Note: the PDK is modified. The flow below ran on IHP SG13G2 with a modified .lib file, in which the cells' delays, pin capacitances and power were randomly rescaled. The results are therefore not those of the original IHP SG13G2. The other PDK files (.lef, .gds, wire RC) are unchanged.

--- src/rtl/jk_fsm_sequencer.sv ---
// rtl/jk_fsm_sequencer.sv - stimulus/check sequencer for the 2-bit JK state machine
//
// Purpose: per accepted command, clears the target FSM, shifts a pattern onto its
// w input LSB first, samples the resulting state and compares it with an expected value.
//
// Ports:
//   clk       in   rising-edge clock
//   rst       in   asynchronous active-low reset
//   start     in   command strobe, honoured only in IDLE
//   pattern   in   [PAT_W-1:0] w bits, LSB first
//   length    in   [LEN_W-1:0] bit count, saturated to PAT_W
//   expect_y  in   [1:0] expected target state after the last bit
//   abort     in   ends an active command (CLEAR/DRIVE only)
//   fsm_y     in   [1:0] target FSM state
//   fsm_w     out  registered w drive to the target
//   fsm_rst   out  registered active-high clear to the target
//   busy      out  high outside IDLE
//   done      out  one-cycle completion pulse
//   pass      out  compare result, valid from done until the next accept
//   final_y   out  [1:0] sampled target state, valid with pass
//   steps     out  [LEN_W-1:0] bits actually driven
module jk_fsm_sequencer #(
    parameter int PAT_W = 16,
    parameter int LEN_W = 5
) (
    input  logic             clk,
    input  logic             rst,
    input  logic             start,
    input  logic [PAT_W-1:0] pattern,
    input  logic [LEN_W-1:0] length,
    input  logic [1:0]       expect_y,
    input  logic             abort,
    input  logic [1:0]       fsm_y,
    output logic             fsm_w,
    output logic             fsm_rst,
    output logic             busy,
    output logic             done,
    output logic             pass,
    output logic [1:0]       final_y,
    output logic [LEN_W-1:0] steps
);

    typedef enum logic [2:0] {
        ST_IDLE,
        ST_CLEAR,
        ST_DRIVE,
        ST_CHECK,
        ST_DONE
    } state_t;

    localparam logic [LEN_W-1:0] LEN_MAX = LEN_W'(PAT_W);
    localparam logic [LEN_W-1:0] ONE     = LEN_W'(1);

    state_t             state_q;
    logic [PAT_W-1:0]   pat_q;      // shifted right as bits are driven
    logic [LEN_W-1:0]   len_q;
    logic [1:0]         exp_q;
    logic [LEN_W-1:0]   cnt_q;
    logic               fsm_w_q;
    logic               fsm_rst_q;
    logic               busy_q;
    logic               done_q;
    logic               pass_q;
    logic [1:0]         final_y_q;
    logic [LEN_W-1:0]   steps_q;

    always_ff @(posedge clk or negedge rst) begin
        if (!rst) begin
            state_q   <= ST_IDLE;
            pat_q     <= '0;
            len_q     <= '0;
            exp_q     <= '0;
            cnt_q     <= '0;
            fsm_w_q   <= 1'b0;
            fsm_rst_q <= 1'b1;
            busy_q    <= 1'b0;
            done_q    <= 1'b0;
            pass_q    <= 1'b0;
            final_y_q <= '0;
            steps_q   <= '0;
        end else begin
            done_q <= 1'b0;
            case (state_q)
                ST_IDLE: begin
                    fsm_rst_q <= 1'b0;
                    fsm_w_q   <= 1'b0;
                    if (start) begin
                        pat_q     <= pattern;
                        len_q     <= (length > LEN_MAX) ? LEN_MAX : length;
                        exp_q     <= expect_y;
                        cnt_q     <= '0;
                        pass_q    <= 1'b0;
                        final_y_q <= '0;
                        steps_q   <= '0;
                        fsm_rst_q <= 1'b1;
                        busy_q    <= 1'b1;
                        state_q   <= ST_CLEAR;
                    end
                end
                ST_CLEAR: begin
                    fsm_rst_q <= 1'b0;
                    if (abort) begin
                        fsm_w_q   <= 1'b0;
                        final_y_q <= fsm_y;
                        pass_q    <= 1'b0;
                        done_q    <= 1'b1;
                        state_q   <= ST_DONE;
                    end else if (len_q != '0) begin
                        // First bit goes out together with the release of the clear.
                        fsm_w_q <= pat_q[0];
                        pat_q   <= pat_q >> 1;
                        state_q <= ST_DRIVE;
                    end else begin
                        fsm_w_q <= 1'b0;
                        state_q <= ST_CHECK;
                    end
                end
                ST_DRIVE: begin
                    if (abort) begin
                        // Abort beats the final drive edge; the aborted bit is not counted.
                        fsm_w_q   <= 1'b0;
                        final_y_q <= fsm_y;
                        pass_q    <= 1'b0;
                        done_q    <= 1'b1;
                        state_q   <= ST_DONE;
                    end else begin
                        steps_q <= steps_q + ONE;
                        cnt_q   <= cnt_q + ONE;
                        if (cnt_q == len_q - ONE) begin
                            fsm_w_q <= 1'b0;
                            state_q <= ST_CHECK;
                        end else begin
                            fsm_w_q <= pat_q[0];
                            pat_q   <= pat_q >> 1;
                        end
                    end
                end
                ST_CHECK: begin
                    fsm_w_q   <= 1'b0;
                    final_y_q <= fsm_y;
                    pass_q    <= (fsm_y == exp_q);
                    done_q    <= 1'b1;
                    state_q   <= ST_DONE;
                end
                ST_DONE: begin
                    busy_q  <= 1'b0;
                    state_q <= ST_IDLE;
                end
                default: begin
                    fsm_w_q <= 1'b0;
                    busy_q  <= 1'b0;
                    state_q <= ST_IDLE;
                end
            endcase
        end
    end

    assign fsm_w   = fsm_w_q;
    assign fsm_rst = fsm_rst_q;
    assign busy    = busy_q;
    assign done    = done_q;
    assign pass    = pass_q;
    assign final_y = final_y_q;
    assign steps   = steps_q;

endmodule

--- config.mk ---
export PLATFORM = ihp-sg13g2
export DESIGN_NAME = jk_fsm_sequencer
export DESIGN_NICKNAME = d
export VERILOG_FILES = /design/src/rtl/jk_fsm_sequencer.sv
export SDC_FILE = /design/constraint.sdc
export NUM_CORES = 1
export LEC_CHECK = 0
export BUFFER_PORTS_ARGS = -buffer_cell sg13g2_buf_2
export CAP_MARGIN = 20
export CORE_UTILIZATION = 56
export CTS_BUF_LIST = sg13g2_buf_4 sg13g2_buf_8 sg13g2_buf_16
export DETAILED_ROUTE_END_ITERATION = 8
export LIB_FILES = /design/modified/sg13g2_stdcell_typ_1p20V_25C.lib
export PLACE_DENSITY = 0.88
export SYNTH_ARGS = -nofsm -noshare
export SYNTH_HDL_FRONTEND = slang
export SYNTH_SLANG_ARGS = --single-unit
--- constraint.sdc ---
create_clock -name clk -period 1.95 [get_ports clk]
set_input_delay 0.0975 -clock clk [delete_from_list [all_inputs] [get_ports clk]]
set_output_delay 0.0975 -clock clk [all_outputs]
set_load 0.02 [all_outputs]
--- ihp-sg13g2_excerpts/config.mk ---
# Some lines of ihp-sg13g2/config.mk
# The design's config.mk overrides what is set with ?=.
export DONT_USE_CELLS += \
sg13g2_lgcp_1 \
sg13g2_sighold \
sg13g2_slgcp_1 \
sg13g2_dfrbp_2
export CORE_MARGIN ?= 17.5
export PLACE_DENSITY ?= 0.65
export MIN_ROUTING_LAYER    ?= Metal2
export MAX_ROUTING_LAYER    ?= Metal5
--- ihp-sg13g2_excerpts/tech.lef ---
# Some lines of ihp-sg13g2/lef/sg13g2_tech.lef
LAYER Metal2
  TYPE ROUTING ;
  DIRECTION VERTICAL ;
  PITCH 0.48 ;
  WIDTH 0.20 ;
END Metal2
LAYER Metal3
  TYPE ROUTING ;
  DIRECTION HORIZONTAL ;
  PITCH 0.42 ;
  WIDTH 0.20 ;
END Metal3
LAYER Metal4
  TYPE ROUTING ;
  DIRECTION VERTICAL ;
  PITCH 0.48 ;
  WIDTH 0.20 ;
END Metal4
LAYER Metal5
  TYPE ROUTING ;
  DIRECTION HORIZONTAL ;
  PITCH 0.42 ;
  WIDTH 0.20 ;
END Metal5
# Some lines of ihp-sg13g2/lef/sg13g2_stdcell.lef
SITE CoreSite
  CLASS CORE ;
  SIZE 0.48 BY 3.78 ;
END CoreSite
--- ihp-sg13g2_excerpts/setRC.tcl ---
# Some lines of ihp-sg13g2/setRC.tcl
# kohm/um and pF/um, for estimates until the routed wires are extracted.
set_layer_rc -layer Metal2 -resistance 2.53519E-03 -capacitance 1.69121E-04
set_layer_rc -layer Metal3 -resistance 1.54329E-03 -capacitance 1.82832E-04
set_layer_rc -layer Metal4 -resistance 6.31424E-04 -capacitance 1.66454E-04
set_layer_rc -layer Metal5 -resistance 6.84051E-04 -capacitance 8.57431E-05
set_wire_rc -signal -resistance 2.07259E-03 -capacitance 1.73072E-04
set_wire_rc -clock -resistance 2.48603E-03 -capacitance 1.44812E-04
--- ihp-sg13g2_excerpts/modified/cells.lib ---
/* Modified .lib (not the original IHP SG13G2 values) */
/* An excerpt, not the whole library; the values are the modified ones that the flow read. Cells:
   for some kinds of gate, the type with the most total area after synthesis of run 1. Some cells of
   the worst setup path after layout of run 1 are included. Delay tables are given for some arcs of
   that path, cut to the rows and columns near its slews and loads. Where several tables fit an
   arc's edges, the slowest sets its delay; tables that set no delay on this path are left out. The
   other tables are samples, cut to their first index points. Everything else is left out. */
/* /design/modified/sg13g2_stdcell_typ_1p20V_25C.lib (modified) */
library (sg13g2_stdcell_typ_1p20V_25C) {
  delay_model : table_lookup;
  capacitive_load_unit (1,pf);
  leakage_power_unit : "1pW";
  time_unit : "1ns";
  voltage_unit : "1V";
  nom_voltage : 1.2;
  power_lut_template (POWER_7x7ds1) {
    variable_1 : input_transition_time;
    variable_2 : total_output_net_capacitance;
  }
  lu_table_template (TIMING_DELAY_7x7ds1) {
    variable_1 : input_net_transition;
    variable_2 : total_output_net_capacitance;
  }
  power_lut_template (passive_POWER_7x1ds1) {
    variable_1 : input_transition_time;
  }
  cell (sg13g2_a21oi_1) {
    area : 9.072;
    cell_leakage_power : 72.1205;
    pin (Y) {
      direction : "output";
      function : "!((A1*A2)+B1)";
      max_capacitance : 0.3;
    }
    pin (A1) {
      direction : "input";
      capacitance : 0.00235086;
      rise_capacitance : 0.00232902;
      fall_capacitance : 0.0023727;
    }
    pin (A2) {
      direction : "input";
      capacitance : 0.0023786;
      rise_capacitance : 0.00241474;
      fall_capacitance : 0.00234246;
    }
    pin (B1) {
      direction : "input";
      capacitance : 0.00224507;
      rise_capacitance : 0.00230006;
      fall_capacitance : 0.00219008;
    }
  }
  cell (sg13g2_a221oi_1) {
    area : 14.5152;
    pin (Y) {
      direction : "output";
      function : "!((A1*A2)+(B1*B2)+C1)";
      max_capacitance : 0.3;
      timing () {
        related_pin : "A2";
        timing_sense : negative_unate;
        timing_type : combinational;
        when : "(A1 * B1 * !B2 * !C1)";
        cell_rise (TIMING_DELAY_7x7ds1) {
          index_1 ("0.0186, 0.0966, 0.174");
          index_2 ("0.001, 0.0234, 0.039");
          values ( \
            "0.131669, 0.35329, 0.505615", \
            "0.165266, 0.388281, 0.540836", \
            "0.188089, 0.414276, 0.567075" \
          );
        }
      }
    }
    pin (A1) {
      direction : "input";
      capacitance : 0.00231391;
      rise_capacitance : 0.00229417;
      fall_capacitance : 0.00233364;
    }
    pin (A2) {
      direction : "input";
      capacitance : 0.00234193;
      rise_capacitance : 0.00237959;
      fall_capacitance : 0.00230427;
    }
    pin (B1) {
      direction : "input";
      capacitance : 0.00228113;
      rise_capacitance : 0.00227464;
      fall_capacitance : 0.00228762;
    }
    pin (B2) {
      direction : "input";
      capacitance : 0.00235606;
      rise_capacitance : 0.00240649;
      fall_capacitance : 0.00230563;
    }
    pin (C1) {
      direction : "input";
      capacitance : 0.0022276;
      rise_capacitance : 0.00228803;
      fall_capacitance : 0.00216718;
    }
  }
  cell (sg13g2_and2_1) {
    area : 9.072;
    cell_leakage_power : 94.9509;
    pin (X) {
      direction : "output";
      function : "(A*B)";
      max_capacitance : 0.3;
      timing () {
        related_pin : "A";
        timing_sense : positive_unate;
        timing_type : combinational;
        cell_rise (TIMING_DELAY_7x7ds1) {
          index_1 ("0.0186, 0.0966, 0.174");
          index_2 ("0.001, 0.0234, 0.039");
          values ( \
            "0.0895016, 0.182361, 0.24136", \
            "0.132958, 0.227131, 0.286027", \
            "0.161475, 0.256763, 0.315965" \
          );
        }
      }
    }
    pin (A) {
      direction : "input";
      capacitance : 0.00190692;
      rise_capacitance : 0.00190828;
      fall_capacitance : 0.00190556;
    }
    pin (B) {
      direction : "input";
      capacitance : 0.00190209;
      rise_capacitance : 0.00194212;
      fall_capacitance : 0.00186206;
    }
  }
  cell (sg13g2_buf_1) {
    area : 7.2576;
    pin (X) {
      direction : "output";
      function : "A";
      max_capacitance : 0.3;
      timing () {
        related_pin : "A";
        timing_sense : positive_unate;
        timing_type : combinational;
        cell_rise (TIMING_DELAY_7x7ds1) {
          index_1 ("0.0966, 0.174, 0.3294");
          index_2 ("0.001, 0.0234, 0.039, 0.0648");
          values ( \
            "0.0829743, 0.149228, 0.192875, 0.26469", \
            "0.103788, 0.170779, 0.214343, 0.286279", \
            "0.132908, 0.202704, 0.246186, 0.317797" \
          );
        }
      }
    }
    pin (A) {
      direction : "input";
      capacitance : 0.00172018;
      rise_capacitance : 0.00174247;
      fall_capacitance : 0.00169788;
    }
  }
  cell (sg13g2_buf_16) {
    area : 45.36;
    cell_leakage_power : 1260.7;
    pin (X) {
      direction : "output";
      function : "A";
      max_capacitance : 4.8;
    }
    pin (A) {
      direction : "input";
      capacitance : 0.0129579;
      rise_capacitance : 0.0131752;
      fall_capacitance : 0.0127406;
    }
  }
  cell (sg13g2_dfrbpq_1) {
    area : 48.9888;
    cell_leakage_power : 454.359;
    pin (Q) {
      direction : "output";
      function : "IQ";
      max_capacitance : 0.3;
      timing () {
        related_pin : "CLK";
        timing_sense : non_unate;
        timing_type : rising_edge;
        cell_fall (TIMING_DELAY_7x7ds1) {
          index_1 ("0.0186, 0.0966");
          index_2 ("0.0234, 0.039");
          values ( \
            "0.26558, 0.309538", \
            "0.313503, 0.357636" \
          );
        }
      }
    }
    pin (CLK) {
      direction : "input";
      capacitance : 0.00271429;
      rise_capacitance : 0.00290996;
      fall_capacitance : 0.002486;
      internal_power () {
        rise_power (passive_POWER_7x1ds1) {
          index_1 ("0.0186, 0.0966, 0.174");
          values ( \
            "0.0142504, 0.013752, 0.0137861" \
          );
        }
      }
    }
    pin (D) {
      direction : "input";
      capacitance : 0.00139123;
      rise_capacitance : 0.00138134;
      fall_capacitance : 0.00140113;
    }
    pin (RESET_B) {
      direction : "input";
      capacitance : 0.00498493;
      rise_capacitance : 0.00499466;
      fall_capacitance : 0.00497681;
    }
    ff (IQ,IQN) {
      clear : "RESET_B'";
      clocked_on : "CLK";
      next_state : "D";
    }
  }
  cell (sg13g2_inv_1) {
    area : 5.4432;
    cell_leakage_power : 58.593;
    pin (Y) {
      direction : "output";
      function : "!(A)";
      max_capacitance : 0.3;
      timing () {
        related_pin : "A";
        timing_sense : negative_unate;
        timing_type : combinational;
        cell_rise (TIMING_DELAY_7x7ds1) {
          index_1 ("0.0186, 0.0966, 0.174");
          index_2 ("0.001, 0.0234");
          values ( \
            "0.0255002, 0.105272", \
            "0.0493934, 0.15795", \
            "0.0613295, 0.199677" \
          );
        }
      }
    }
    pin (A) {
      direction : "input";
      capacitance : 0.00235131;
      rise_capacitance : 0.00239374;
      fall_capacitance : 0.00230888;
    }
  }
  cell (sg13g2_mux2_1) {
    area : 18.144;
    cell_leakage_power : 256.193;
    pin (X) {
      direction : "output";
      function : "(!S*A0)+(S*A1)";
      max_capacitance : 0.3;
      timing () {
        related_pin : "S";
        timing_sense : negative_unate;
        timing_type : combinational;
        when : "(A0 * !A1)";
        cell_fall (TIMING_DELAY_7x7ds1) {
          index_1 ("0.0966, 0.174, 0.3294");
          index_2 ("0.001, 0.0234, 0.039");
          values ( \
            "0.154793, 0.214197, 0.246821", \
            "0.173939, 0.233238, 0.265996", \
            "0.201404, 0.260787, 0.293455" \
          );
        }
      }
      internal_power () {
        related_pin : "S";
        rise_power (POWER_7x7ds1) {
          index_1 ("0.0186, 0.0966, 0.174");
          index_2 ("0.001, 0.0234, 0.039");
          values ( \
            "0.00689835, 0.0071876, 0.0072085", \
            "0.00682893, 0.00710351, 0.0071479", \
            "0.00680521, 0.00702599, 0.00707281" \
          );
        }
      }
    }
    pin (A0) {
      direction : "input";
      capacitance : 0.00208541;
      rise_capacitance : 0.00211726;
      fall_capacitance : 0.00205356;
    }
    pin (A1) {
      direction : "input";
      capacitance : 0.00216346;
      rise_capacitance : 0.00219518;
      fall_capacitance : 0.00213174;
    }
    pin (S) {
      direction : "input";
      capacitance : 0.00378773;
      rise_capacitance : 0.00382244;
      fall_capacitance : 0.00375302;
    }
  }
  cell (sg13g2_nand2_1) {
    area : 7.2576;
    cell_leakage_power : 77.1833;
    pin (Y) {
      direction : "output";
      function : "!(A*B)";
      max_capacitance : 0.3;
      timing () {
        related_pin : "A";
        timing_sense : negative_unate;
        timing_type : combinational;
        cell_rise (TIMING_DELAY_7x7ds1) {
          index_1 ("0.0186, 0.0966, 0.174");
          index_2 ("0.001, 0.0234");
          values ( \
            "0.0247626, 0.0946777", \
            "0.0476391, 0.141169", \
            "0.0590554, 0.178006" \
          );
        }
      }
    }
    pin (A) {
      direction : "input";
      capacitance : 0.00236646;
      rise_capacitance : 0.00240066;
      fall_capacitance : 0.00233226;
    }
    pin (B) {
      direction : "input";
      capacitance : 0.00244206;
      rise_capacitance : 0.00253874;
      fall_capacitance : 0.00234536;
    }
  }
  cell (sg13g2_nor2_1) {
    area : 7.2576;
    cell_leakage_power : 63.0219;
    pin (Y) {
      direction : "output";
      function : "!(A+B)";
      max_capacitance : 0.3;
    }
    pin (A) {
      direction : "input";
      capacitance : 0.00231092;
      rise_capacitance : 0.00228926;
      fall_capacitance : 0.00233258;
    }
    pin (B) {
      direction : "input";
      capacitance : 0.00221849;
      rise_capacitance : 0.00227451;
      fall_capacitance : 0.00216246;
    }
  }
  cell (sg13g2_nor3_1) {
    area : 9.072;
    pin (Y) {
      direction : "output";
      function : "!(A+B+C)";
      max_capacitance : 0.3;
      timing () {
        related_pin : "C";
        timing_sense : negative_unate;
        timing_type : combinational;
        cell_fall (TIMING_DELAY_7x7ds1) {
          index_1 ("0.0966, 0.174, 0.3294");
          index_2 ("0.001, 0.0234, 0.039");
          values ( \
            "0.0654443, 0.164831, 0.214834", \
            "0.0825382, 0.212226, 0.270953", \
            "0.103774, 0.282762, 0.35863" \
          );
        }
      }
    }
    pin (A) {
      direction : "input";
      capacitance : 0.00228834;
      rise_capacitance : 0.0022573;
      fall_capacitance : 0.00231938;
    }
    pin (B) {
      direction : "input";
      capacitance : 0.00229692;
      rise_capacitance : 0.00228961;
      fall_capacitance : 0.00230423;
    }
    pin (C) {
      direction : "input";
      capacitance : 0.00220306;
      rise_capacitance : 0.0022619;
      fall_capacitance : 0.00214422;
    }
  }
  cell (sg13g2_o21ai_1) {
    area : 9.072;
    cell_leakage_power : 67.1192;
    pin (Y) {
      direction : "output";
      function : "!((A1+A2)*B1)";
      max_capacitance : 0.3;
      timing () {
        related_pin : "A1";
        timing_sense : negative_unate;
        timing_type : combinational;
        cell_rise (TIMING_DELAY_7x7ds1) {
          index_1 ("0.0186, 0.0966, 0.174");
          index_2 ("0.001, 0.0234, 0.039");
          values ( \
            "0.0728572, 0.243753, 0.360773", \
            "0.10393, 0.279075, 0.396402", \
            "0.124134, 0.309304, 0.427061" \
          );
        }
      }
      internal_power () {
        related_pin : "B1";
        rise_power (POWER_7x7ds1) {
          index_1 ("0.0186, 0.0966");
          index_2 ("0.001, 0.0234");
          values ( \
            "0.00193328, 0.00251954", \
            "0.0017582, 0.0022501" \
          );
        }
      }
    }
    pin (A1) {
      direction : "input";
      capacitance : 0.00242752;
      rise_capacitance : 0.00249421;
      fall_capacitance : 0.00236082;
    }
    pin (A2) {
      direction : "input";
      capacitance : 0.00240523;
      rise_capacitance : 0.00253983;
      fall_capacitance : 0.00227064;
    }
    pin (B1) {
      direction : "input";
      capacitance : 0.00231093;
      rise_capacitance : 0.00237573;
      fall_capacitance : 0.00224614;
    }
  }
  cell (sg13g2_or2_1) {
    area : 9.072;
    cell_leakage_power : 88.4691;
    pin (X) {
      direction : "output";
      function : "(A+B)";
      max_capacitance : 0.3;
      timing () {
        related_pin : "A";
        timing_sense : positive_unate;
        timing_type : combinational;
        cell_rise (TIMING_DELAY_7x7ds1) {
          index_1 ("0.0186, 0.0966");
          index_2 ("0.001, 0.0234");
          values ( \
            "0.0862411, 0.187182", \
            "0.143102, 0.244843" \
          );
        }
      }
    }
    pin (A) {
      direction : "input";
      capacitance : 0.00204906;
      rise_capacitance : 0.00204122;
      fall_capacitance : 0.0020569;
    }
    pin (B) {
      direction : "input";
      capacitance : 0.00190661;
      rise_capacitance : 0.00194964;
      fall_capacitance : 0.00186357;
    }
  }
  cell (sg13g2_xnor2_1) {
    area : 14.5152;
    cell_leakage_power : 138.285;
    pin (Y) {
      direction : "output";
      function : "!(A^B)";
      max_capacitance : 0.3;
      timing () {
        related_pin : "A";
        timing_sense : positive_unate;
        timing_type : combinational;
        when : "B";
        cell_rise (TIMING_DELAY_7x7ds1) {
          index_1 ("0.0966, 0.174, 0.3294");
          index_2 ("0.001, 0.0234");
          values ( \
            "0.15067, 0.250666", \
            "0.181402, 0.28301", \
            "0.225822, 0.330639" \
          );
        }
      }
    }
    pin (A) {
      direction : "input";
      capacitance : 0.00416012;
      rise_capacitance : 0.00418469;
      fall_capacitance : 0.00413556;
    }
    pin (B) {
      direction : "input";
      capacitance : 0.00376535;
      rise_capacitance : 0.00378111;
      fall_capacitance : 0.00374959;
    }
  }
}
The following results are with the modified .lib, not the original.
[Word level (Yosys, flattened, before mapping)]
Cells that the tools add are included.
W data, S select, Z words.
Operators by class
  add/subtract/negate cells: 3
  $mul: 0
  div/mod/pow operators: 0
  $lt $le $gt $ge: 1
  equal/unequal tests: 13
  shift operators: 0
  multiplexer cells: 35
  bitwise logic cells: 1
  reductions and logical operators: 14
Operators with widths (number)
  $mux W16: 5
  $pmux W16 S3: 1
  $mux W5: 4
  $pmux W5 S2: 2
  $mux W3: 4
  $pmux W3 S4: 1
  $add A5 B1 Y5 const B: 2
  $mux W1: 10
  $ne A2 B2 Y1 const B: 5
  $eq A3 B2 Y1 const B: 2
  $pmux W1 S2: 3
  $pmux W1 S3: 2
  $pmux W2 S3: 1
  $reduce_and A2 Y1: 3
  $reduce_and A3 Y1: 2
  $reduce_and A6 Y1: 1
  $reduce_bool A3 Y1: 2
  $eq A5 B5 Y1: 1
  $gt A5 B5 Y1 const B: 1
  $reduce_bool A5 Y1: 1
  $sub A5 B1 Y5 const B: 1
  $mux W2: 2
  $reduce_bool A2 Y1: 2
  $eq A3 B1 Y1 const B: 1
  other kinds (8): 8
Storage, ports and cells
  register bits: 43
  latch bits: 0
  memory bits (writable): 0
  bits in read-only memories: 0
  input bits: 29
  output and inout port bits: 12
  word-level logic and storage cells: 79
  memories: 0

[Longest topological paths before layout]
Gate-level depths: netlist of run 1.
  depth in word-level cells: 5
  depth in mapped cells: 9
  gate-level depth less buffers: 6

[Worst setup path after synthesis of run 1]
OpenSTA, ideal clock, no wires.
  kind: reg2reg
  start point: register len_q[0]
  end point: register pat_q[0]
  setup time: 153 ps
  data arrival time: 1292 ps
  data required time: 1797 ps
  slack: 505 ps
  cell stages (with the launch flop): 8
  buffers on the path: 2
  period minus slack after synthesis: 1445 ps
  cells stage by stage: dfrbpq_1 -> nor4_2 -> xnor2_1 -> nor3_1 -> a221oi_1 -> buf_4 -> buf_16 -> mux2_1
Between the ends
  word-level cells in the longest chain between the ends: 4
  elaborated cells on any way between the ends: 6
  classes of those cells: add/sub (1); eq/ne (3); reduce/logical (2)
RTL lines
  start, declared: RTL line 56  | logic [LEN_W-1:0] len_q;
  start signal, assigned: RTL line 89  | len_q <= (length > LEN_MAX) ? LEN_MAX : length;
  $sub A5 B1 Y5: RTL line 129  | if (cnt_q == len_q - ONE) begin
  $eq A5 B5 Y1: RTL line 129
  $ne A2 B2 Y1 (no line)
  $reduce_and A6 Y1 (no line) *
  end signal, assigned: RTL line 88  | pat_q <= pattern;
  end signal, assigned: RTL line 111  | pat_q <= pat_q >> 1;
  end signal, assigned: RTL line 134  | pat_q <= pat_q >> 1;
  end, declared: RTL line 55  | logic [PAT_W-1:0] pat_q;
Every way passes the cells marked *; elsewhere a longest branch is shown, timed or not.
A chain may end at the register's enable or synchronous reset.

[Final worst setup path of run 1]
  start point: register len_q[0]
  end point: register pat_q[2]
Same word-level chain as after synthesis.

[The excerpt's cells in the synthesized netlist of run 1]
Instances and area
  dfrbpq_1: number 43, total area 2106.5 um^2
  mux2_1: number 35, total area 635.0 um^2
  o21ai_1: number 20, total area 181.4 um^2
  nand2_1: number 15, total area 108.9 um^2
  xnor2_1: number 6, total area 87.1 um^2
  a21oi_1: number 8, total area 72.6 um^2
  and2_1: number 7, total area 63.5 um^2
  buf_16: number 1, total area 45.4 um^2
  a221oi_1: number 3, total area 43.5 um^2
  inv_1: number 7, total area 38.1 um^2
  buf_1: number 5, total area 36.3 um^2
  nor2_1: number 5, total area 36.3 um^2
  nor3_1: number 3, total area 27.2 um^2
  or2_1: number 2, total area 18.1 um^2
  types not in the excerpt (19): number 46, total area 535.2 um^2
  total: number 206, total area 4035.2 um^2

[Cell delays on the worst setup path of the routed design of run 1]
Loads are pin plus wire capacitance. Wire resistance can move a delay away from a plain table lookup.
Start of the path
  kind: reg2reg
  launch clock arrival: 0.2141 ns
Arc by arc
  dfrbpq_1: arc CLK->Q, edge in and out rise->fall, input wire delay 0.0000 ns, slew at the input 0.0406 ns, fanout 6, load 0.0246 pF, cell delay 0.2822 ns, arrival at the output 0.4963 ns
  nor4_2: arc B->Y, edge in and out fall->rise, input wire delay 0.0003 ns, slew at the input 0.1031 ns, fanout 3, load 0.0138 pF, cell delay 0.2900 ns, arrival at the output 0.7866 ns
  xnor2_1: arc A->Y, edge in and out rise->rise, input wire delay 0.0001 ns, slew at the input 0.2411 ns, fanout 2, load 0.0061 pF, cell delay 0.2242 ns, arrival at the output 1.0109 ns
  nor3_1: arc C->Y, edge in and out rise->fall, input wire delay 0.0000 ns, slew at the input 0.1498 ns, fanout 1, load 0.0042 pF, cell delay 0.0945 ns, arrival at the output 1.1054 ns
  a221oi_1: arc A2->Y, edge in and out fall->rise, input wire delay 0.0000 ns, slew at the input 0.0772 ns, fanout 3, load 0.0128 pF, cell delay 0.2739 ns, arrival at the output 1.3794 ns
  buf_1: arc A->X, edge in and out rise->rise, input wire delay 0.0002 ns, slew at the input 0.2443 ns, fanout 7, load 0.0340 pF, cell delay 0.2145 ns, arrival at the output 1.5941 ns
  mux2_1: arc S->X, edge in and out rise->fall, input wire delay 0.0006 ns, slew at the input 0.1451 ns, fanout 1, load 0.0022 pF, cell delay 0.1700 ns, arrival at the output 1.7647 ns
At the end point
  data arrival time: 1.7647 ns
  data required time: 2.0225 ns
  slack: 0.2578 ns

The following results are with the modified .lib, not the original.
==> metrics.yaml, run 1 <==
global_routing:
  grt_max_degree: 9
  grt_pass1_vias: 1643
  grt_usage_pct: 6.235
  grt_overflow: 0
  grt_first_pass_wirelength_mm: 9.950
  antenna_found_initial: 0
sta:
  setup_violations: 0
  hold_violations: 0
  worstMarginPinSlew_ns: 0.2792
  max-slew-margin-rel_pct: 88.87
  rsz0062_at_grt: "no"
  max_freq_mhz: 590.9
  fin_crit_sh_pct: 86.78
  worst_clock_skew_ns: 0.003509
  fin_setup_tns_ns: 0
  min_period_ns: 1.692
  drv_fanout: 0
  finalMaxSlewViolations: 0
synth:
  synth.yosys.seq_area_share_pct: 52.20
  synth.avg_cell_area_sq_um: 19.59
  synth_area_sq_mm: 0.004035
  synth_seq_cells: 43
  synthesis.nets: 235
  syn_inst: 206
  ys_types: 33
  yosysWarnings: 1
cells_and_area:
  multi_input_area_sq_mm: 0.001738
  syn_to_final_growth_pct: 13.71
  layout.nets: 294
  seq_area_sq_mm: 0.002107
  diodes: 0
  fill_cells: 346
  final_cell_mix: "dfrbpq_1 (43), buf_2 (41), mux2_1 (35)"
  drive_above_1_share_pct: 22.76
  mostFrequentLayoutCell: "dfrbpq_1"
critical_path:
  worstSetupEndpointType: "flip-flop"
  critPathArrivalTime_ns: 1.76
  r2r_slack_ns: 0.26
  worstSetupPathType: "reg2reg"
  timing.rr.start: "len_q[0]"
  critPathMaxStageDelay_ns: 0.29
  crit_chain: "nor4_2, xnor2_1, nor3_1, a221oi_1, buf_1, mux2_1"
  slowest_stage: "nor4_2"
  r2r-end: "pat_q[2]"
  rr_worst_depth: 6
  critPathMaxFanout: 7
  worstPathRequired_ns: 2.02
  startpoint_type: "flip-flop"
floorplan:
  core-area_sq_mm: 0.007025
  start_util_pct: 57.44
  die_y_um: 119.9
  dieArea_sq_mm: 0.01437
  io-pin-count: 41
  fp.dieW_um: 119.9
  rows: 22
  n_tap_cell: 0
clock_network:
  cts_inserted_buffers: 9
  clockRootBuffer: "buf_4"
  cts_tree: "built"
  htreeDepth: 3
  cts_post_setup_buffers_inserted: 0
  clkTransAtPathRegs_ns: 0.04
  cts.sinks: 43
  cts_hold_buf: 0
  cts_buffer_depth: 2
  cts_resized: 0
  clock_latency_ns: 0.22
power:
  vdd_ir_drop_max_mv: 4.445
  finalPower_mw: 3.788
  powerDensity_mw_per_mm2: 825.5
  p_leak_nw: 145.9
placed_design:
  hpwl_mm: 4.719
  io_buffers: 40
  place_congestion: 0.4962
detailed_routing:
  dr_wl_metal3_mm: 2.461
  wl_per_cell_um: 21.98
  drt_iter0_drc: 93
  route.vias.total: 1536
  drt.antenna.violating_nets: 0
  drc: 0
  wl_metal4_um: 76
  routed_wl_mm: 5.890
  metal2_length_mm: 3.352
  viasPerCell: 5.731
  dr.pass1.iters: 4
worst_hold_path:
  worstHoldPathCells: 2
  min_to: "state_q[1]"
  worst_hold_startpoint: "abort"
  min_path_type: "in2reg"
run:
  max-cap-violations: 0
run_status:
  outcome: "finished, final reports clean"
worst max-delay path by stage:
stage              from  endpoint  slack (ns)  cells past startpoint
5_1_grt        cnt_q[3]  pat_q[2]         0.1                      7
3_3_place_gp   len_q[0]  pat_q[2]        0.38                      6
6_report       len_q[0]  pat_q[2]        0.26                      6
2_1_floorplan  len_q[0]  pat_q[0]        0.51                      7
3_5_place_dp   len_q[0]  pat_q[3]        0.25                      6
4_1_cts        len_q[0]  pat_q[3]        0.24                      6
synth_stat cells, drive strengths merged:
| cell | number | area, sq um |
|---|---|---|
| and3 | 2 | 25.40 |
| nor4 | 3 | 43.55 |
| dfrbpq | 43 | 2107 |
| nand3 | 4 | 36.29 |
| o21ai | 20 | 181.4 |
| mux2 | 35 | 635.0 |
| or2 | 2 | 18.14 |
| or3 | 1 | 12.70 |
| nand2b | 11 | 105.2 |
| and4 | 1 | 14.52 |
| a221oi | 3 | 43.55 |
| xor2 | 5 | 72.58 |
| buf | 11 | 152.4 |
| nand3b | 2 | 25.40 |
| nor2b | 4 | 36.29 |
| a21o | 3 | 38.10 |
| nand4 | 2 | 21.77 |
| a21oi | 8 | 72.58 |
| nor3 | 3 | 27.22 |
| nor2 | 7 | 58.06 |
| inv | 7 | 38.10 |
| nand2 | 16 | 119.8 |
| xnor2 | 6 | 87.09 |
| and2 | 7 | 63.50 |
state kept, by name (all words and copies together), names as in the netlist:
name     flops
exp_q        2
state_q      3
len_q        5
fsm_w        1
final_y      2
fsm_rst      1
pat_q       16
done         1
cnt_q        5
pass         1
busy         1
steps        5
per-stage QoR:
step / hold WS, ns / setup slack (ns) / std cells / area, sq um / utilization (%)
global placement: 0.2850 / 0.3763 / 254 / 4385 / 62.42
floorplan: 0.1757 / 0.5050 / 206 / 4035 / -
CTS: 0.04510 / 0.2440 / 268 / 4589 / 65.32
global route: 0.03531 / 0.09734 / 268 / 4589 / 65.32
detailed placement: 0.2874 / 0.2538 / 254 / 4385 / 62.42
finish: 0.05597 / 0.2578 / 268 / 4589 / 65.32
critical path, delay by kind of cell, from the launching register on:
| family | cells | cell delay [ns] |
|---|---|---|
| XOR/XNOR | 1 | 0.22 |
| flip-flops | 1 | 0.28 |
| AO/OA/AOI/OAI | 1 | 0.27 |
| AND/OR/NAND/NOR | 2 | 0.38 |
| buffers and inverters | 1 | 0.21 |
| multiplexers | 1 | 0.17 |
report_power, final:
group,total [mW],switching [mW],internal (mW)
combinational,1.01,0.454,0.555
clock,0.436,0.180,0.256
sequential,2.34,0.143,2.20
total,3.79,0.777,3.01
final cells by class:
cell class                 instances  area share [%]
clock buffer                      14           4.429
timing repair buffer              59           10.95
sequential                        43           45.91
multi-input combinational        145           37.88
inverter                           7          0.8304
cells by family after synthesis:
group / Yosys count / share of synthesized area [%]
simple gates: 65 / 15.06
flops: 43 / 52.20
mux: 35 / 15.74
compound gates: 34 / 8.318
buf+inv: 18 / 4.721
xor+xnor: 11 / 3.957
per-layer routing:
metal	GRT usage [%]	vias to the layer above	part of all wire [%]
Metal3	9.364	14	42
Metal4	0.03328	0	1.3
Metal5	0	-	0
Metal1	-	875	-
Metal2	16.41	647	57
Power figures use the tool's default switching activity.
==> run 2, diff against run 1 <==
--- a/config.mk
+++ b/config.mk
@@ -12,6 +12,7 @@
 export DETAILED_ROUTE_END_ITERATION = 8
 export LIB_FILES = /design/modified/sg13g2_stdcell_typ_1p20V_25C.lib
 export PLACE_DENSITY = 0.88
+export REMOVE_ABC_BUFFERS = 1
 export SYNTH_ARGS = -nofsm -noshare
 export SYNTH_HDL_FRONTEND = slang
 export SYNTH_SLANG_ARGS = --single-unit
The following results are with the modified .lib, not the original.
==> metrics.yaml, run 2 (synthesis gave the netlist of run 1 again) <==
detailed_routing:
  drc: 0
  viasPerCell: 5.731
  wl_per_cell_um: 24.01
  drt.antenna.violating_nets: 0
  route.vias.total: 1553
  routed_wl_mm: 6.506
  dr.pass1.iters: 4
  drt_iter0_drc: 70
sta:
  finalMaxSlewViolations: 0
  setup_violations: 0
  fin_setup_tns_ns: 0
  rsz0062_at_grt: "no"
  worst_clock_skew_ns: 0.005622
  hold_violations: 0
  min_period_ns: 1.694
  fin_crit_sh_pct: 86.89
  max-slew-margin-rel_pct: 86.95
  worstMarginPinSlew_ns: 0.3273
  drv_fanout: 0
  max_freq_mhz: 590.2
placed_design:
  io_buffers: 40
  place_congestion: 0.4969
  hpwl_mm: 5.144
global_routing:
  grt_first_pass_wirelength_mm: 10.30
  grt_usage_pct: 6.502
  antenna_found_initial: 0
  grt_pass1_vias: 1694
  grt_max_degree: 9
  grt_overflow: 0
floorplan:
  start_util_pct: 57.44
  core-area_sq_mm: 0.007025
  io-pin-count: 41
  die_y_um: 119.9
  rows: 22
  dieArea_sq_mm: 0.01437
  n_tap_cell: 0
  fp.dieW_um: 119.9
clock_network:
  cts_buffer_depth: 2
  clkTransAtPathRegs_ns: 0.04
  cts_hold_buf: 0
  cts_tree: "built"
  htreeDepth: 3
  cts_inserted_buffers: 9
  cts_resized: 0
  clock_latency_ns: 0.22
  clockRootBuffer: "buf_4"
  cts.sinks: 43
power:
  p_sw_share_pct: 21.39
  p_int_mw: 3.018
  p_clk_share_pct: 11.5
  p_switching_mw: 0.8214
  vdd_ir_drop_max_mv: 8.899
  seq_power_share_pct: 61.3
  powerDensity_mw_per_mm2: 832.7
  comb_power_share_pct: 27.2
  p_leak_nw: 146.8
run:
  max-cap-violations: 0
cells_and_area:
  largest_register_ff_count: 16
  mostFrequentLayoutCell: "dfrbpq_1"
  drive_above_1_share_pct: 22.51
  fill_cells: 333
  final_cell_mix: "dfrbpq_1 (43), buf_2 (41), mux2_1 (35)"
  regMostFlops: "pat_q"
  utilization_pct: 65.63
  multi_input_area_sq_mm: 0.001738
  seq_area_sq_mm: 0.002107
  diodes: 0
  syn_to_final_growth_pct: 14.25
  layout.nets: 297
critical_path:
  worstSetupPathType: "reg2reg"
  worst-path-buf-inv: 2
  critPathMaxFanout: 6
  startpoint_type: "flip-flop"
  critical_path.top_delay_family: "simple AND/OR/NAND/NOR gates"
  critPathArrivalTime_ns: 1.76
  crit_chain: "nor4_2, xnor2_1, nor3_1, a221oi_1, buf_2, buf_1, mux2_1"
  critPathMaxStageDelay_ns: 0.29
  worstSetupEndpointType: "flip-flop"
  worstPathRequired_ns: 2.01
  slowest_stage: "nor4_2"
run_status:
  outcome: "finished, final reports clean"
worst_hold_path:
  min_path_type: "in2reg"
run 2: changes by cell type in the layout (fill, tap and decap cells not counted), sizes merged:
| cell | change |
|---|---|
| buf | +3 |
run 2: layer usage:
metal	vias to the layer above	track usage, %	routed length [um]
Metal4	0	0	91
Metal5	-	0	0
Metal3	19	10.02	2753
Metal1	874	-	-
Metal2	660	16.81	3662
run 2: final cells by class:
cell class	instances	area share, %
clock buffer	14	4.408
multi-input combinational	145	37.70
timing repair buffer	62	11.37
sequential	43	45.69
inverter	7	0.8264
run 2: power by group through the flow:
stage	Sequential (mW)	Clock [mW]	Combinational (mW)
final	2.35	0.442	1.05
after global routing	2.39	0.481	1.16
after CTS	2.36	0.450	1.04
after detailed placement	2.37	0	1.03
after global placement	2.36	0	0.973
after floorplan	2.37	0	0.715
run 2: path summary, 6_finish.rpt:
check                           startpoint          to  slack (ns)  depth (start not counted)
worst max-delay path              len_q[0]    pat_q[3]        0.26                          7
worst min-delay path             length[0]    len_q[0]        0.07                          3
worst max register to register    len_q[0]    pat_q[3]        0.26                          7
worst min register to register  final_y[0]  final_y[0]        0.35                          2
max in group asynchronous              rst    len_q[4]        1.25                          4
min in group asynchronous              rst    pat_q[5]        0.13                          1
run 2: tightest hold or removal path, stage by stage:
cell,delay [ns]
buf_2,0.06
nand2b_1,0.04
o21ai_1,0.05
run 2: stage by stage:
stage / power, mW / worst slack, ns / std cells / instance area [sq um] / hold slack [ns]
2_1_floorplan: 3.089 / 0.02301 / 195 / 3883 / 0.1757
3_3_place_gp: 3.334 / 0.2564 / 255 / 4391 / 0.2871
3_5_place_dp: 3.405 / 0.1143 / 255 / 4391 / 0.2912
4_1_cts: 3.841 / 0.1044 / 269 / 4594 / 0.05924
5_1_grt: 4.031 / 0.1264 / 271 / 4610 / 0.04828
6_report: 3.839 / 0.2557 / 271 / 4610 / 0.06728
run 2: timing repair:
action	4_1_cts	5_1_grt
hold endpoints to repair	0	0
setup buffers	0	2
endpoints found under the setup margin	0	12
==> run 3, diff against run 2 <==
--- a/config.mk
+++ b/config.mk
@@ -5,13 +5,13 @@
 export SDC_FILE = /design/constraint.sdc
 export NUM_CORES = 1
 export LEC_CHECK = 0
-export BUFFER_PORTS_ARGS = -buffer_cell sg13g2_buf_2
 export CAP_MARGIN = 20
-export CORE_UTILIZATION = 56
+export CORE_UTILIZATION = 58
 export CTS_BUF_LIST = sg13g2_buf_4 sg13g2_buf_8 sg13g2_buf_16
 export DETAILED_ROUTE_END_ITERATION = 8
+export DONT_BUFFER_PORTS = 1
 export LIB_FILES = /design/modified/sg13g2_stdcell_typ_1p20V_25C.lib
-export PLACE_DENSITY = 0.88
+export PLACE_DENSITY = 0.84
 export REMOVE_ABC_BUFFERS = 1
 export SYNTH_ARGS = -nofsm -noshare
 export SYNTH_HDL_FRONTEND = slang
==> constraint.sdc (replaced) <==
create_clock -name clk -period 1.95 [get_ports clk]
set_input_delay 0.0975 -clock clk [delete_from_list [all_inputs] [get_ports clk]]
set_output_delay 0.0975 -clock clk [all_outputs]
set_load 0.005 [all_outputs]
The following results are with the modified .lib, not the original.
==> metrics.yaml, run 3 (synthesis gave the netlist of run 1 again) <==
sta:
  setup_ws_ns: 0.2180
  max_freq_mhz: 577.4
  finalMaxSlewViolations: 0
  hold_violations: 0
  worst_clock_skew_ns: 0.004114
  rsz0062_at_grt: "no"
  drv_fanout: 0
  min_period_ns: 1.732
  fin_setup_tns_ns: 0
  worstMarginPinSlew_ns: 0.3098
  setup_violations: 0
  fin_crit_sh_pct: 88.82
  max-slew-margin-rel_pct: 87.65
clock_network:
  cts_hold_buf: 1
  clock_latency_ns: 0.21
  clockRootBuffer: "buf_4"
  clkTransAtPathRegs_ns: 0.04
  cts_buffer_depth: 2
  cts_resized: 0
  htreeDepth: 3
  cts.sinks: 43
  cts_tree: "built"
  cts_inserted_buffers: 9
  cts_post_setup_buffers_inserted: 0
placed_design:
  place_congestion: 0.4957
  hpwl_mm: 4.833
  io_buffers: 0
  post_dp_cell_area_sq_mm: 0.003970
  post-place-ws_ns: 0.2393
cells_and_area:
  seq_area_sq_mm: 0.002107
  layout.nets: 251
  drive_above_1_share_pct: 8.889
  syn_to_final_growth_pct: 5.036
  final_cell_mix: "dfrbpq_1 (43), mux2_1 (35), o21ai_1 (20)"
  mostFrequentLayoutCell: "dfrbpq_1"
  regMostFlops: "pat_q"
  diodes: 0
  fin_area_sq_mm: 0.004238
  multi_input_area_sq_mm: 0.001738
  largest_register_ff_count: 16
  fill_cells: 303
run:
  max-cap-violations: 0
power:
  p_int_mw: 2.958
  seq_power_share_pct: 63.7
  comb_power_share_pct: 24.5
  p_sw_share_pct: 20.34
  p_leak_nw: 140.7
  vdd_ir_drop_max_mv: 7.887
  finalPower_mw: 3.714
  powerDensity_mw_per_mm2: 876.2
  p_clk_share_pct: 11.8
  p_switching_mw: 0.7552
detailed_routing:
  metal2_length_mm: 3.530
  viasPerCell: 6.827
  wl_per_cell_um: 28.35
  dr.pass1.iters: 4
  drt_iter0_drc: 114
  dr_wl_metal3_mm: 2.625
  drt.antenna.violating_nets: 0
  routed_wl_mm: 6.379
  route.vias.total: 1536
  wl_metal4_um: 221
  drc: 0
critical_path:
  startpoint_type: "flip-flop"
  r2r-end: "pat_q[4]"
  worstSetupEndpointType: "flip-flop"
  worstSetupPathType: "reg2reg"
  critPathMaxStageDelay_ns: 0.29
  rr_worst_depth: 6
  critPathMaxFanout: 6
  critPathArrivalTime_ns: 1.80
  endpoint: "pat_q[4]"
  slowest_stage: "dfrbpq_1"
  crit_chain: "nor4_2, xnor2_1, nor3_1, a221oi_1, buf_1, mux2_1"
  r2r_slack_ns: 0.22
  worstPathRequired_ns: 2.01
  timing.rr.start: "len_q[0]"
  cp-startpoint: "len_q[0]"
global_routing:
  metal3_usage_pct: 9.577
  grt_max_degree: 44
  antenna_found_initial: 0
  grtUsagemetal4_pct: 0.1694
  grt_first_pass_wirelength_mm: 10.49
  top_usage_layer: "Metal2"
  grt_usage_pct: 6.796
  use_metal2_pct: 18.60
  grt_overflow: 0
  grt_pass1_vias: 1580
floorplan:
  rows: 21
  n_tap_cell: 0
  io-pin-count: 41
  start_util_pct: 61.22
  die_y_um: 118.4
  core-area_sq_mm: 0.006592
  dieArea_sq_mm: 0.01402
  fp.dieW_um: 118.4
worst_hold_path:
  min_path_type: "in2async"
run_status:
  outcome: "finished, final reports clean"
run 3: routing by layer:
layer   vias up  part of all wire, %
Metal5        -                0.016
Metal4        2                  3.5
Metal3       36                   41
Metal2      714                   55
Metal1      784                    -
run 3: worst min path at each step:
stage / from / to / slack [ns] / depth (start not counted)
floorplan: abort / state_q[1] / 0.18 / 1
global placement: abort / state_q[1] / 0.18 / 1
detailed placement: abort / state_q[1] / 0.18 / 1
CTS: expect_y[0] / exp_q[0] / 0.001 / 1
global route: rst / steps[2] / 0.0009 / 0
finish: rst / steps[4] / 0.007 / 0
run 3: cell type report:
type                    count  area share (%)
repair buffers             16           3.596
inverters                   7          0.8990
flip-flops and latches     43           49.70
multi-input cells         145           41.01
clock buffers              14           4.795
run 3: worst max-delay path, delay by kind of cell (launching register included):
| kind | cells | cell delay [ns] |
|---|---|---|
| and+or+nand+nor | 2 | 0.39 |
| DFF | 1 | 0.29 |
| AOI/OAI and AO/OA | 1 | 0.29 |
| xor gates and xnor gates | 1 | 0.22 |
| buffers and inverters | 1 | 0.21 |
| muxes | 1 | 0.18 |
run 3: stage by stage:
stage,util [%],hold WS [ns],std cells
after floorplan,-,0.1757,195
after global placement,60.23,0.1814,207
after detailed placement,60.23,0.1815,207
after CTS,63.56,0.001210,222
after global routing,64.30,0.0009163,225
final,64.30,0.007446,225
run 3: power groups by stage:
stage / Combinational [mW] / Clock (mW) / Sequential, mW
2_1_floorplan: 0.710 / 0 / 2.34
3_3_place_gp: 0.837 / 0 / 2.37
3_5_place_dp: 0.909 / 0 / 2.39
4_1_cts: 0.906 / 0.453 / 2.37
5_1_grt: 1.02 / 0.492 / 2.41
6_report: 0.908 / 0.440 / 2.37
